[src/rtl/game_state_ctrl.sv]
// Game-flow controller: three synchronised/debounced buttons drive a
// START/MENU/PLAY/PAUSE/FINISH machine with a song cursor and FINISH timeout.
module game_state_ctrl #(
    parameter int NUM_SONGS       = 4,
    parameter int SONG_W          = $clog2(NUM_SONGS),
    parameter int DEBOUNCE_CYCLES = 16,
    parameter int FINISH_TIMEOUT  = 1000
) (
    input  logic              clk,
    input  logic              rst,
    input  logic              red_button,
    input  logic              blue_button,
    input  logic              yellow_button,
    input  logic              finish,
    output logic [2:0]        state,
    output logic [SONG_W-1:0] song_sel,
    output logic [SONG_W-1:0] song_confirm,
    output logic              song_start,
    output logic              play_en,
    output logic              paused
);

    localparam int CNT_W = $clog2(DEBOUNCE_CYCLES + 1);
    localparam int TO_W  = (FINISH_TIMEOUT > 1) ? $clog2(FINISH_TIMEOUT) : 1;
    localparam int BTN_RED    = 0;
    localparam int BTN_BLUE   = 1;
    localparam int BTN_YELLOW = 2;

    typedef enum logic [2:0] {
        S_START  = 3'd0,
        S_MENU   = 3'd1,
        S_PLAY   = 3'd2,
        S_PAUSE  = 3'd3,
        S_FINISH = 3'd4
    } state_t;

    state_t            r_state;
    state_t            w_state_next;
    logic [SONG_W-1:0] r_song_sel;
    logic [SONG_W-1:0] w_song_sel_next;
    logic [SONG_W-1:0] r_song_confirm;
    logic [SONG_W-1:0] w_song_confirm_next;
    logic              r_song_start;
    logic              w_song_start_next;
    logic              r_play_en;
    logic              r_paused;
    logic [2:0]        w_raw;
    logic [2:0]        w_press;
    logic              w_timeout;

    assign w_raw = {yellow_button, blue_button, red_button};

    genvar gi;
    generate
        for (gi = 0; gi < 3; gi++) begin : g_btn
            logic             r_sync1;
            logic             r_sync2;
            logic             r_deb;
            logic             r_deb_prev;
            logic [CNT_W-1:0] r_cnt;

            always_ff @(posedge clk) begin
                if (rst) begin
                    r_sync1    <= 1'b0;
                    r_sync2    <= 1'b0;
                    r_deb      <= 1'b0;
                    r_deb_prev <= 1'b0;
                    r_cnt      <= '0;
                end else begin
                    r_sync1    <= w_raw[gi];
                    r_sync2    <= r_sync1;
                    r_deb_prev <= r_deb;
                    if (r_sync2 == r_deb) begin
                        r_cnt <= '0;
                    end else if (r_cnt == CNT_W'(DEBOUNCE_CYCLES - 1)) begin
                        // This edge is the DEBOUNCE_CYCLES-th stable mismatch.
                        r_deb <= r_sync2;
                        r_cnt <= '0;
                    end else begin
                        r_cnt <= r_cnt + CNT_W'(1);
                    end
                end
            end

            assign w_press[gi] = r_deb & ~r_deb_prev;
        end

        if (FINISH_TIMEOUT > 0) begin : g_timeout
            logic [TO_W-1:0] r_to_cnt;

            // Held at zero outside FINISH, so it starts clean on every entry.
            always_ff @(posedge clk) begin
                if (rst || r_state != S_FINISH) begin
                    r_to_cnt <= '0;
                end else if (!w_timeout) begin
                    r_to_cnt <= r_to_cnt + TO_W'(1);
                end
            end

            assign w_timeout = (r_state == S_FINISH) &&
                               (r_to_cnt == TO_W'(FINISH_TIMEOUT - 1));
        end else begin : g_no_timeout
            assign w_timeout = 1'b0;
        end
    endgenerate

    always_comb begin
        w_state_next        = r_state;
        w_song_sel_next     = r_song_sel;
        w_song_confirm_next = r_song_confirm;
        w_song_start_next   = 1'b0;
        case (r_state)
            S_START: begin
                if (w_press[BTN_RED]) w_state_next = S_MENU;
            end
            S_MENU: begin
                if (w_press[BTN_YELLOW]) begin
                    w_state_next        = S_PLAY;
                    w_song_confirm_next = r_song_sel;
                    w_song_start_next   = 1'b1;
                end else if (w_press[BTN_BLUE]) begin
                    if (r_song_sel == SONG_W'(NUM_SONGS - 1))
                        w_song_sel_next = '0;
                    else
                        w_song_sel_next = r_song_sel + SONG_W'(1);
                end
            end
            S_PLAY: begin
                if (finish)                 w_state_next = S_FINISH;
                else if (w_press[BTN_BLUE]) w_state_next = S_PAUSE;
            end
            S_PAUSE: begin
                if (w_press[BTN_RED])       w_state_next = S_MENU;
                else if (w_press[BTN_BLUE]) w_state_next = S_PLAY;
            end
            S_FINISH: begin
                if (w_press[BTN_YELLOW] || w_timeout) w_state_next = S_MENU;
            end
            default: w_state_next = S_START;
        endcase
    end

    always_ff @(posedge clk) begin
        if (rst) begin
            r_state        <= S_START;
            r_song_sel     <= '0;
            r_song_confirm <= '0;
            r_song_start   <= 1'b0;
            r_play_en      <= 1'b0;
            r_paused       <= 1'b0;
        end else begin
            r_state        <= w_state_next;
            r_song_sel     <= w_song_sel_next;
            r_song_confirm <= w_song_confirm_next;
            r_song_start   <= w_song_start_next;
            r_play_en      <= (w_state_next == S_PLAY);
            r_paused       <= (w_state_next == S_PAUSE);
        end
    end

    assign state        = r_state;
    assign song_sel     = r_song_sel;
    assign song_confirm = r_song_confirm;
    assign song_start   = r_song_start;
    assign play_en      = r_play_en;
    assign paused       = r_paused;

endmodule

[config.mk]
export PLATFORM = ihp-sg13g2
export DESIGN_NAME = game_state_ctrl
export DESIGN_NICKNAME = d
export VERILOG_FILES = /design/src/rtl/game_state_ctrl.sv
export SDC_FILE = /design/constraint.sdc
export NUM_CORES = 1
export LEC_CHECK = 0
export BUFFER_PORTS_ARGS = -buffer_cell sg13g2_buf_4
export CAP_MARGIN = 20
export CORE_UTILIZATION = 30
export CTS_BUF_LIST = sg13g2_buf_16
export DETAILED_ROUTE_END_ITERATION = 8
export SYNTH_ARGS = -nofsm -noshare
export SYNTH_HDL_FRONTEND = slang
export SYNTH_SLANG_ARGS = --single-unit
[constraint.sdc]
create_clock -name clk -period 1 [get_ports clk]
set_input_delay 0 -clock clk [delete_from_list [all_inputs] [get_ports clk]]
set_output_delay 0 -clock clk [all_outputs]
set_load 0.005 [all_outputs]
[ihp-sg13g2_excerpts/config.mk]
# Some lines of ihp-sg13g2/config.mk
# The design's config.mk overrides what is set with ?=.
export DONT_USE_CELLS += \
sg13g2_lgcp_1 \
sg13g2_sighold \
sg13g2_slgcp_1 \
sg13g2_dfrbp_2
export MIN_ROUTING_LAYER    ?= Metal2
export MAX_ROUTING_LAYER    ?= Metal5
[ihp-sg13g2_excerpts/tech.lef]
# Some lines of ihp-sg13g2/lef/sg13g2_tech.lef
LAYER Metal1
  TYPE ROUTING ;
  DIRECTION HORIZONTAL ;
  PITCH 0.42 ;
  WIDTH 0.16 ;
END Metal1
LAYER Metal2
  TYPE ROUTING ;
  DIRECTION VERTICAL ;
  PITCH 0.48 ;
  WIDTH 0.20 ;
END Metal2
LAYER Metal3
  TYPE ROUTING ;
  DIRECTION HORIZONTAL ;
  PITCH 0.42 ;
  WIDTH 0.20 ;
END Metal3
LAYER Metal4
  TYPE ROUTING ;
  DIRECTION VERTICAL ;
  PITCH 0.48 ;
  WIDTH 0.20 ;
END Metal4
LAYER Metal5
  TYPE ROUTING ;
  DIRECTION HORIZONTAL ;
  PITCH 0.42 ;
  WIDTH 0.20 ;
END Metal5
# Some lines of ihp-sg13g2/lef/sg13g2_stdcell.lef
SITE CoreSite
  CLASS CORE ;
  SIZE 0.48 BY 3.78 ;
END CoreSite
[ihp-sg13g2_excerpts/setRC.tcl]
# Some lines of ihp-sg13g2/setRC.tcl
# kohm/um and pF/um, for estimates until the routed wires are extracted.
set_layer_rc -layer Metal2 -resistance 2.53519E-03 -capacitance 1.69121E-04
set_layer_rc -layer Metal3 -resistance 1.54329E-03 -capacitance 1.82832E-04
set_layer_rc -layer Metal4 -resistance 6.31424E-04 -capacitance 1.66454E-04
set_layer_rc -layer Metal5 -resistance 6.84051E-04 -capacitance 8.57431E-05
set_wire_rc -signal -resistance 2.07259E-03 -capacitance 1.73072E-04
set_wire_rc -clock -resistance 2.48603E-03 -capacitance 1.44812E-04
[ihp-sg13g2_excerpts/cells.lib]
/* Excerpt of the cell library that the flow read, with its values unchanged. It holds, for a
   selection of cell families, the type with the most total area after synthesis. Some cells of the
   worst setup path after synthesis are included. Delay tables are given for some arcs of that path,
   cut to the rows and columns near its slews and loads. Of an arc's conditions, only those that set
   its delay on the path are kept. Further tables are examples, with their first few index points
   only. Everything else is left out. */
/* ihp-sg13g2/lib/sg13g2_stdcell_typ_1p20V_25C.lib */
library (sg13g2_stdcell_typ_1p20V_25C) {
  delay_model : table_lookup;
  capacitive_load_unit (1,pf);
  leakage_power_unit : "1pW";
  time_unit : "1ns";
  voltage_unit : "1V";
  input_threshold_pct_fall : 50;
  input_threshold_pct_rise : 50;
  nom_temperature : 25;
  nom_voltage : 1.2;
  output_threshold_pct_fall : 50;
  output_threshold_pct_rise : 50;
  slew_lower_threshold_pct_fall : 20;
  slew_lower_threshold_pct_rise : 20;
  slew_upper_threshold_pct_fall : 80;
  slew_upper_threshold_pct_rise : 80;
  operating_conditions (sg13g2_stdcell_typ_1p20V_25C) {
    process : 1;
    temperature : 25;
    voltage : 1.2;
  }
  lu_table_template (TIMING_DELAY_7x7ds1) {
    variable_1 : input_net_transition;
    variable_2 : total_output_net_capacitance;
  }
  power_lut_template (passive_POWER_7x1ds1) {
    variable_1 : input_transition_time;
  }
  cell (sg13g2_a21oi_1) {
    area : 9.072;
    cell_leakage_power : 114.477;
    pin (Y) {
      direction : "output";
      function : "!((A1*A2)+B1)";
      max_capacitance : 0.3;
    }
    pin (A1) {
      direction : "input";
      capacitance : 0.00301392;
    }
    pin (A2) {
      direction : "input";
      capacitance : 0.00304949;
    }
    pin (B1) {
      direction : "input";
      capacitance : 0.00287829;
    }
  }
  cell (sg13g2_dfrbpq_1) {
    area : 48.9888;
    cell_leakage_power : 510.516;
    pin (Q) {
      direction : "output";
      function : "IQ";
      max_capacitance : 0.3;
      timing () {
        related_pin : "CLK";
        timing_sense : non_unate;
        timing_type : rising_edge;
        cell_rise (TIMING_DELAY_7x7ds1) {
          index_1 ("0.0186, 0.0966");
          index_2 ("0.001, 0.0234");
          values ( \
            "0.156312, 0.221556", \
            "0.193883, 0.259702" \
          );
        }
      }
    }
    pin (CLK) {
      direction : "input";
      capacitance : 0.00276968;
      internal_power () {
        rise_power (passive_POWER_7x1ds1) {
          index_1 ("0.0186, 0.0966");
          values ( \
            "0.0110468, 0.0106605" \
          );
        }
      }
    }
    pin (D) {
      direction : "input";
      capacitance : 0.00141962;
    }
    pin (RESET_B) {
      direction : "input";
      capacitance : 0.00508666;
    }
    ff (IQ,IQN) {
      clear : "RESET_B'";
      clocked_on : "CLK";
      next_state : "D";
    }
  }
  cell (sg13g2_mux2_2) {
    area : 19.9584;
    pin (X) {
      direction : "output";
      function : "(!S*A0)+(S*A1)";
      max_capacitance : 0.6;
      timing () {
        related_pin : "S";
        timing_sense : negative_unate;
        timing_type : combinational;
        when : "(A0 * !A1)";
        cell_rise (TIMING_DELAY_7x7ds1) {
          index_1 ("0.174, 0.3294, 0.6408");
          index_2 ("0.001, 0.0468");
          values ( \
            "0.181965, 0.259622", \
            "0.21151, 0.289257", \
            "0.252583, 0.330581" \
          );
        }
      }
    }
    pin (A0) {
      direction : "input";
      capacitance : 0.00277208;
    }
    pin (A1) {
      direction : "input";
      capacitance : 0.00287527;
    }
    pin (S) {
      direction : "input";
      capacitance : 0.00504218;
    }
  }
  cell (sg13g2_nand4_1) {
    area : 10.8864;
    cell_leakage_power : 91.5718;
    pin (Y) {
      direction : "output";
      function : "!(A*B*C*D)";
      max_capacitance : 0.3;
      timing () {
        related_pin : "D";
        timing_sense : negative_unate;
        timing_type : combinational;
        cell_fall (TIMING_DELAY_7x7ds1) {
          index_1 ("0.0186, 0.0966");
          index_2 ("0.001, 0.0234, 0.039");
          values ( \
            "0.0829563, 0.26089, 0.383439", \
            "0.108794, 0.289985, 0.412895" \
          );
        }
      }
    }
    pin (A) {
      direction : "input";
      capacitance : 0.00287103;
    }
    pin (B) {
      direction : "input";
      capacitance : 0.00301034;
    }
    pin (C) {
      direction : "input";
      capacitance : 0.00302907;
    }
    pin (D) {
      direction : "input";
      capacitance : 0.00299934;
    }
  }
  cell (sg13g2_nor2_1) {
    area : 7.2576;
    cell_leakage_power : 82.9235;
    pin (Y) {
      direction : "output";
      function : "!(A+B)";
      max_capacitance : 0.3;
    }
    pin (A) {
      direction : "input";
      capacitance : 0.00304068;
    }
    pin (B) {
      direction : "input";
      capacitance : 0.00291906;
    }
  }
  cell (sg13g2_nor2b_1) {
    area : 9.072;
    pin (Y) {
      direction : "output";
      function : "!(A+!B_N)";
      max_capacitance : 0.3;
      timing () {
        related_pin : "B_N";
        timing_sense : positive_unate;
        timing_type : combinational;
        cell_rise (TIMING_DELAY_7x7ds1) {
          index_1 ("0.0186, 0.0966");
          index_2 ("0.001, 0.0234, 0.039");
          values ( \
            "0.0718906, 0.203199, 0.292994", \
            "0.105429, 0.236985, 0.327056" \
          );
        }
      }
    }
    pin (A) {
      direction : "input";
      capacitance : 0.00292348;
    }
    pin (B_N) {
      direction : "input";
      capacitance : 0.00226593;
    }
  }
  cell (sg13g2_nor2b_2) {
    area : 12.7008;
    pin (Y) {
      direction : "output";
      function : "!(A+!B_N)";
      max_capacitance : 0.6;
      timing () {
        related_pin : "B_N";
        timing_sense : positive_unate;
        timing_type : combinational;
        cell_rise (TIMING_DELAY_7x7ds1) {
          index_1 ("0.0186, 0.0966");
          index_2 ("0.001, 0.0468");
          values ( \
            "0.0785573, 0.213982", \
            "0.116584, 0.252127" \
          );
        }
      }
    }
    pin (A) {
      direction : "input";
      capacitance : 0.00567165;
    }
    pin (B_N) {
      direction : "input";
      capacitance : 0.00268047;
    }
  }
  cell (sg13g2_xor2_1) {
    area : 14.5152;
    cell_leakage_power : 184.817;
    pin (X) {
      direction : "output";
      function : "(A^B)";
      max_capacitance : 0.3;
    }
    pin (A) {
      direction : "input";
      capacitance : 0.00574527;
    }
    pin (B) {
      direction : "input";
      capacitance : 0.00513561;
    }
  }
}
**The excerpt's cells in the synthesized netlist**

Instances and area:

| library cell | number | total area (um^2) |
|---|---|---|
| dfrbpq_1 | 47 | 2,302.5 |
| nor2_1 | 28 | 203.2 |
| xor2_1 | 13 | 188.7 |
| nor2b_1 | 17 | 154.2 |
| a21oi_1 | 10 | 90.7 |
| nand4_1 | 8 | 87.1 |
| mux2_2 | 2 | 39.9 |
| nor2b_2 | 1 | 12.7 |
| types not in the excerpt (20) | 72 | 727.6 |
| all cells | 198 | 3,806.6 |

**Worst setup path after synthesis, arc by arc**

OpenSTA, ideal clock, no wires.

- Path type: register to register
- Launch clock arrival: 0.0000 ns

Arcs:

| library cell | arc | transitions | input transition (ns) | load (pF) | cell delay (ns) |
|---|---|---|---|---|---|
| dfrbpq_1 | CLK -> Q | rise -> rise | 0.0000 | 0.0141 | 0.1855 |
| nor2b_2 | B_N -> Y | rise -> rise | 0.0676 | 0.0144 | 0.1422 |
| nand4_1 | D -> Y | rise -> fall | 0.0780 | 0.0189 | 0.2466 |
| mux2_2 | S -> X | fall -> rise | 0.2376 | 0.0023 | 0.1962 |
| nor2b_1 | B_N -> Y | rise -> rise | 0.0296 | 0.0014 | 0.0790 |

- Arrival time: 0.8495 ns
- Required time: 0.8756 ns
- Setup slack: 0.0260 ns

==> flow_metrics.tcl <==
set metrics [dict create \
    initial_utilization_pct 30.9 \
    synth.area.top_cells "dfrbpq_1 (60%), nor2_1 (5.3%), xor2_1 (5.0%)" \
    nets 294 \
    hold_viol 0 \
    drv_fanout 0 \
    post-route-min-period_ns 0.967 \
    seq_area_frac_synth_pct 60.5 \
    worst_hold_path.endpoint "state[2]" \
    whs_ns 0.0273 \
    synth_top_area_share_pct 60.5 \
    p_leak_nw 484 \
    worstSetupEndpointType "flop" \
    critPathMaxFanout 4 \
    rsz0062_at_grt "true" \
    synth.cell_area_um2 3810 \
    fin_area_um2 5000 \
    routed_wl_um 5390 \
    grt_max_degree 9 \
    gp_routability_congestion 0.478 \
    grt_pass1_wl_um 9030 \
    detail-route-antenna-nets 0 \
    ys_warn_count 1 \
    ios 16 \
    yosysTopAreaCell "dfrbpq_1" \
    clkTransAtPathRegs_ns 0.02 \
    post-route-period-util_pct 96.7 \
    r2r_slack_ns 0.03 \
    first_pass_iters 4 \
    die_x_um 148 \
    drtIter0Drc 92 \
    fin_util_pct 40.6 \
    portBuffers 15 \
    metal3_length_um 2260 \
    synth_cell_types 28 \
    cp_slowest_stage_delay_ns 0.22 \
    grt.busiest_layer "Metal2" \
    antenna_found_initial 0 \
    startpoint_type "flop" \
    dp.cells 269 \
    r2r_cells 5 \
    dp_hpwl_um 4030 \
    via_count 1495 \
    yosys-top-cells-count "dfrbpq_1 (47), nor2_1 (28), nor2b_1 (17), xor2_1 (13), a21oi_1 (10)" \
    metal4_usage_pct 0 \
    synthCells 198 \
    ys_ff_latch 47 \
    maxCapViolations 0 \
    setup_violations 0 \
    clock_latency_ns 0.16 \
    placed_area_um2 4440 \
    multiInputGateArea_um2 1450 \
    wl_metal4_um 91 \
    cts_num_sinks 47 \
    max_freq_mhz 1030 \
    wl_metal2_um 3040 \
    num_rows 29 \
    path_cells "nor2_2 > and4_2 > buf_1 > a21oi_1 > mux2_1" \
    finalSetupTns_ns 0 \
    fillers 756 \
    r2r_end "g_timeout.r_to_cnt[1]" \
    wl_per_cell_um 18.8 \
    whs_path_depth 3 \
    via_per_inst 5.21 \
    use_metal3_pct 6.07 \
    cpMaxStageDelayCell "and4_2" \
    metal2_usage_pct 9.64 \
    critPathKind "reg2reg" \
    hold_path_class "in2reg" \
    worst_r2r_startpoint "state[0]" \
    area_growth_pct 31.3 \
    crit_start "state[0]" \
    drive_gt1_share_pct 16.7 \
    synthFlopType "dfrbpq_1" \
    die-area_um2 21800 \
    clockRootBuffer "buf_16" \
    first_global_vias 1545 \
    tightest_slew_ns 0.253 \
    worstPathRequired_ns 1.04 \
    numCtsBuffers 9 \
    powerDensity_nw_per_um2 902 \
    overflow 0 \
    die_h_um 148 \
    fin_cells 287 \
    skew_ns 0.00230 \
    htreeDepth 3 \
    crit_arrival_ns 1.01 \
    regArea_um2 2320 \
    hp-start "finish" \
    grtUsageTotal_pct 3.82 \
    peakVddDrop_v 0.00955 \
    syn_avg_cell_area_um2 19.2 \
    tritoncts "done" \
    fp.coreArea_um2 12300 \
    relSlewSlack_pct 89.9 \
    yosysMostFrequentCell "dfrbpq_1" \
    slew_viol_final 0 \
    status "finished, final reports clean" \
    drc 0 \
    nWellTaps 0 \
    diodes 0 \
    cts.path.max_buffers 2 \
]
==> critical path: cells and delay by family, from the launching register on <==
| kind | cells | cell delay (ns) |
|---|---|---|
| buffers and inverters | 1 | 0.09 |
| muxes | 1 | 0.15 |
| AOI/OAI and AO/OA | 1 | 0.09 |
| DFF | 1 | 0.21 |
| and+or+nand+nor | 2 | 0.33 |
==> per-stage QoR <==
step,setup WS (ns),total power (W)
2_1_floorplan,0.0260,0.00263
3_3_place_gp,0.0319,0.00264
3_5_place_dp,-0.0334,0.00265
4_1_cts,0.00333,0.00455
5_1_grt,-0.0174,0.00464
6_report,0.0330,0.00451
==> worst max-delay path by stage <==
stage               slack [ns]               endpoint  depth (start not counted)
floorplan                 0.03        song_confirm[0]                          4
global placement          0.03  g_timeout.r_to_cnt[9]                          4
detailed placement       -0.03                 paused                          4
CTS                      0.003  g_timeout.r_to_cnt[9]                          4
global route             -0.02  g_timeout.r_to_cnt[1]                          5
finish                    0.03  g_timeout.r_to_cnt[1]                          5
==> timing repair <==
| action | CTS | global route |
|---|---|---|
| setup buffers | 0 | 4 |
| setup endpoints to repair | 1 | 11 |
| pin swaps | 0 | 10 |
| gates resized for setup | 1 | 18 |
| hold buffers | 4 | 0 |
| endpoints found under the hold margin | 7 | 0 |
==> final cells by class <==
class                      count  area share [%]
sequential                    47            46.3
multi-input combinational    140            29.0
timing repair buffer          38            9.07
clock buffer                   9            8.17
tie                           47            6.82
inverter                       5           0.544
clock inverter                 1           0.109
==> sequential cells by signal, indices dropped and copies added, names as in the netlist, 2 cells and up <==
| signal | flops |
|---|---|
| g_btn.r_sync2 | 3 |
| g_btn.r_cnt | 15 |
| g_timeout.r_to_cnt | 10 |
| state | 3 |
| song_confirm | 2 |
| g_btn.r_sync1 | 3 |
| song_sel | 2 |
| g_btn.r_deb | 3 |
| g_btn.r_deb_prev | 3 |
==> layout by cell type, fill, tap and decap left out, types with 2 or more instances in the layout <==
cell / Yosys / final
inv_1: 5 / 6
mux2_1: 2 / 2
o21ai_1: 6 / 6
nand2b_1: 9 / 7
and4_2: 0 / 2
nand3b_1: 4 / 4
dfrbpq_1: 47 / 40
and2_1: 6 / 6
and3_1: 3 / 2
a221oi_1: 3 / 3
dfrbpq_2: 0 / 7
buf_2: 0 / 5
xnor2_1: 5 / 5
nor2_1: 28 / 27
nand3_1: 6 / 6
buf_4: 1 / 16
buf_16: 0 / 9
nand2b_2: 0 / 2
mux2_2: 2 / 2
nand4_1: 8 / 8
xor2_1: 13 / 13
nor2b_1: 17 / 16
dlygate4sd3_1: 0 / 4
buf_1: 4 / 12
a21oi_1: 10 / 10
nor2b_2: 1 / 2
tiehi: 1 / 47
nand2_1: 9 / 9
==> per-layer routing <==
metal	vias up	share of wire [%]
Metal1	836	-
Metal2	640	56
Metal3	19	42
Metal4	0	1.7
Metal5	-	0
==> kinds of logic after synthesis <==
kind of cell / count (synthesis) / synth area share [%]
compound gates: 20 / 5.29
simple gates: 98 / 23.3
other cells: 1 / 0.191
xor+xnor: 18 / 6.86
buf+inv: 10 / 1.86
flops: 47 / 60.5
mux: 4 / 2.00
==> report_power, final <==
group	switching, W	internal, W
Sequential	0.00000505	0.00257
Clock	0.000557	0.00131
Combinational	0.0000393	0.0000329
Total	0.000601	0.00391
Note: power is estimated with default switching activity, not from simulation.
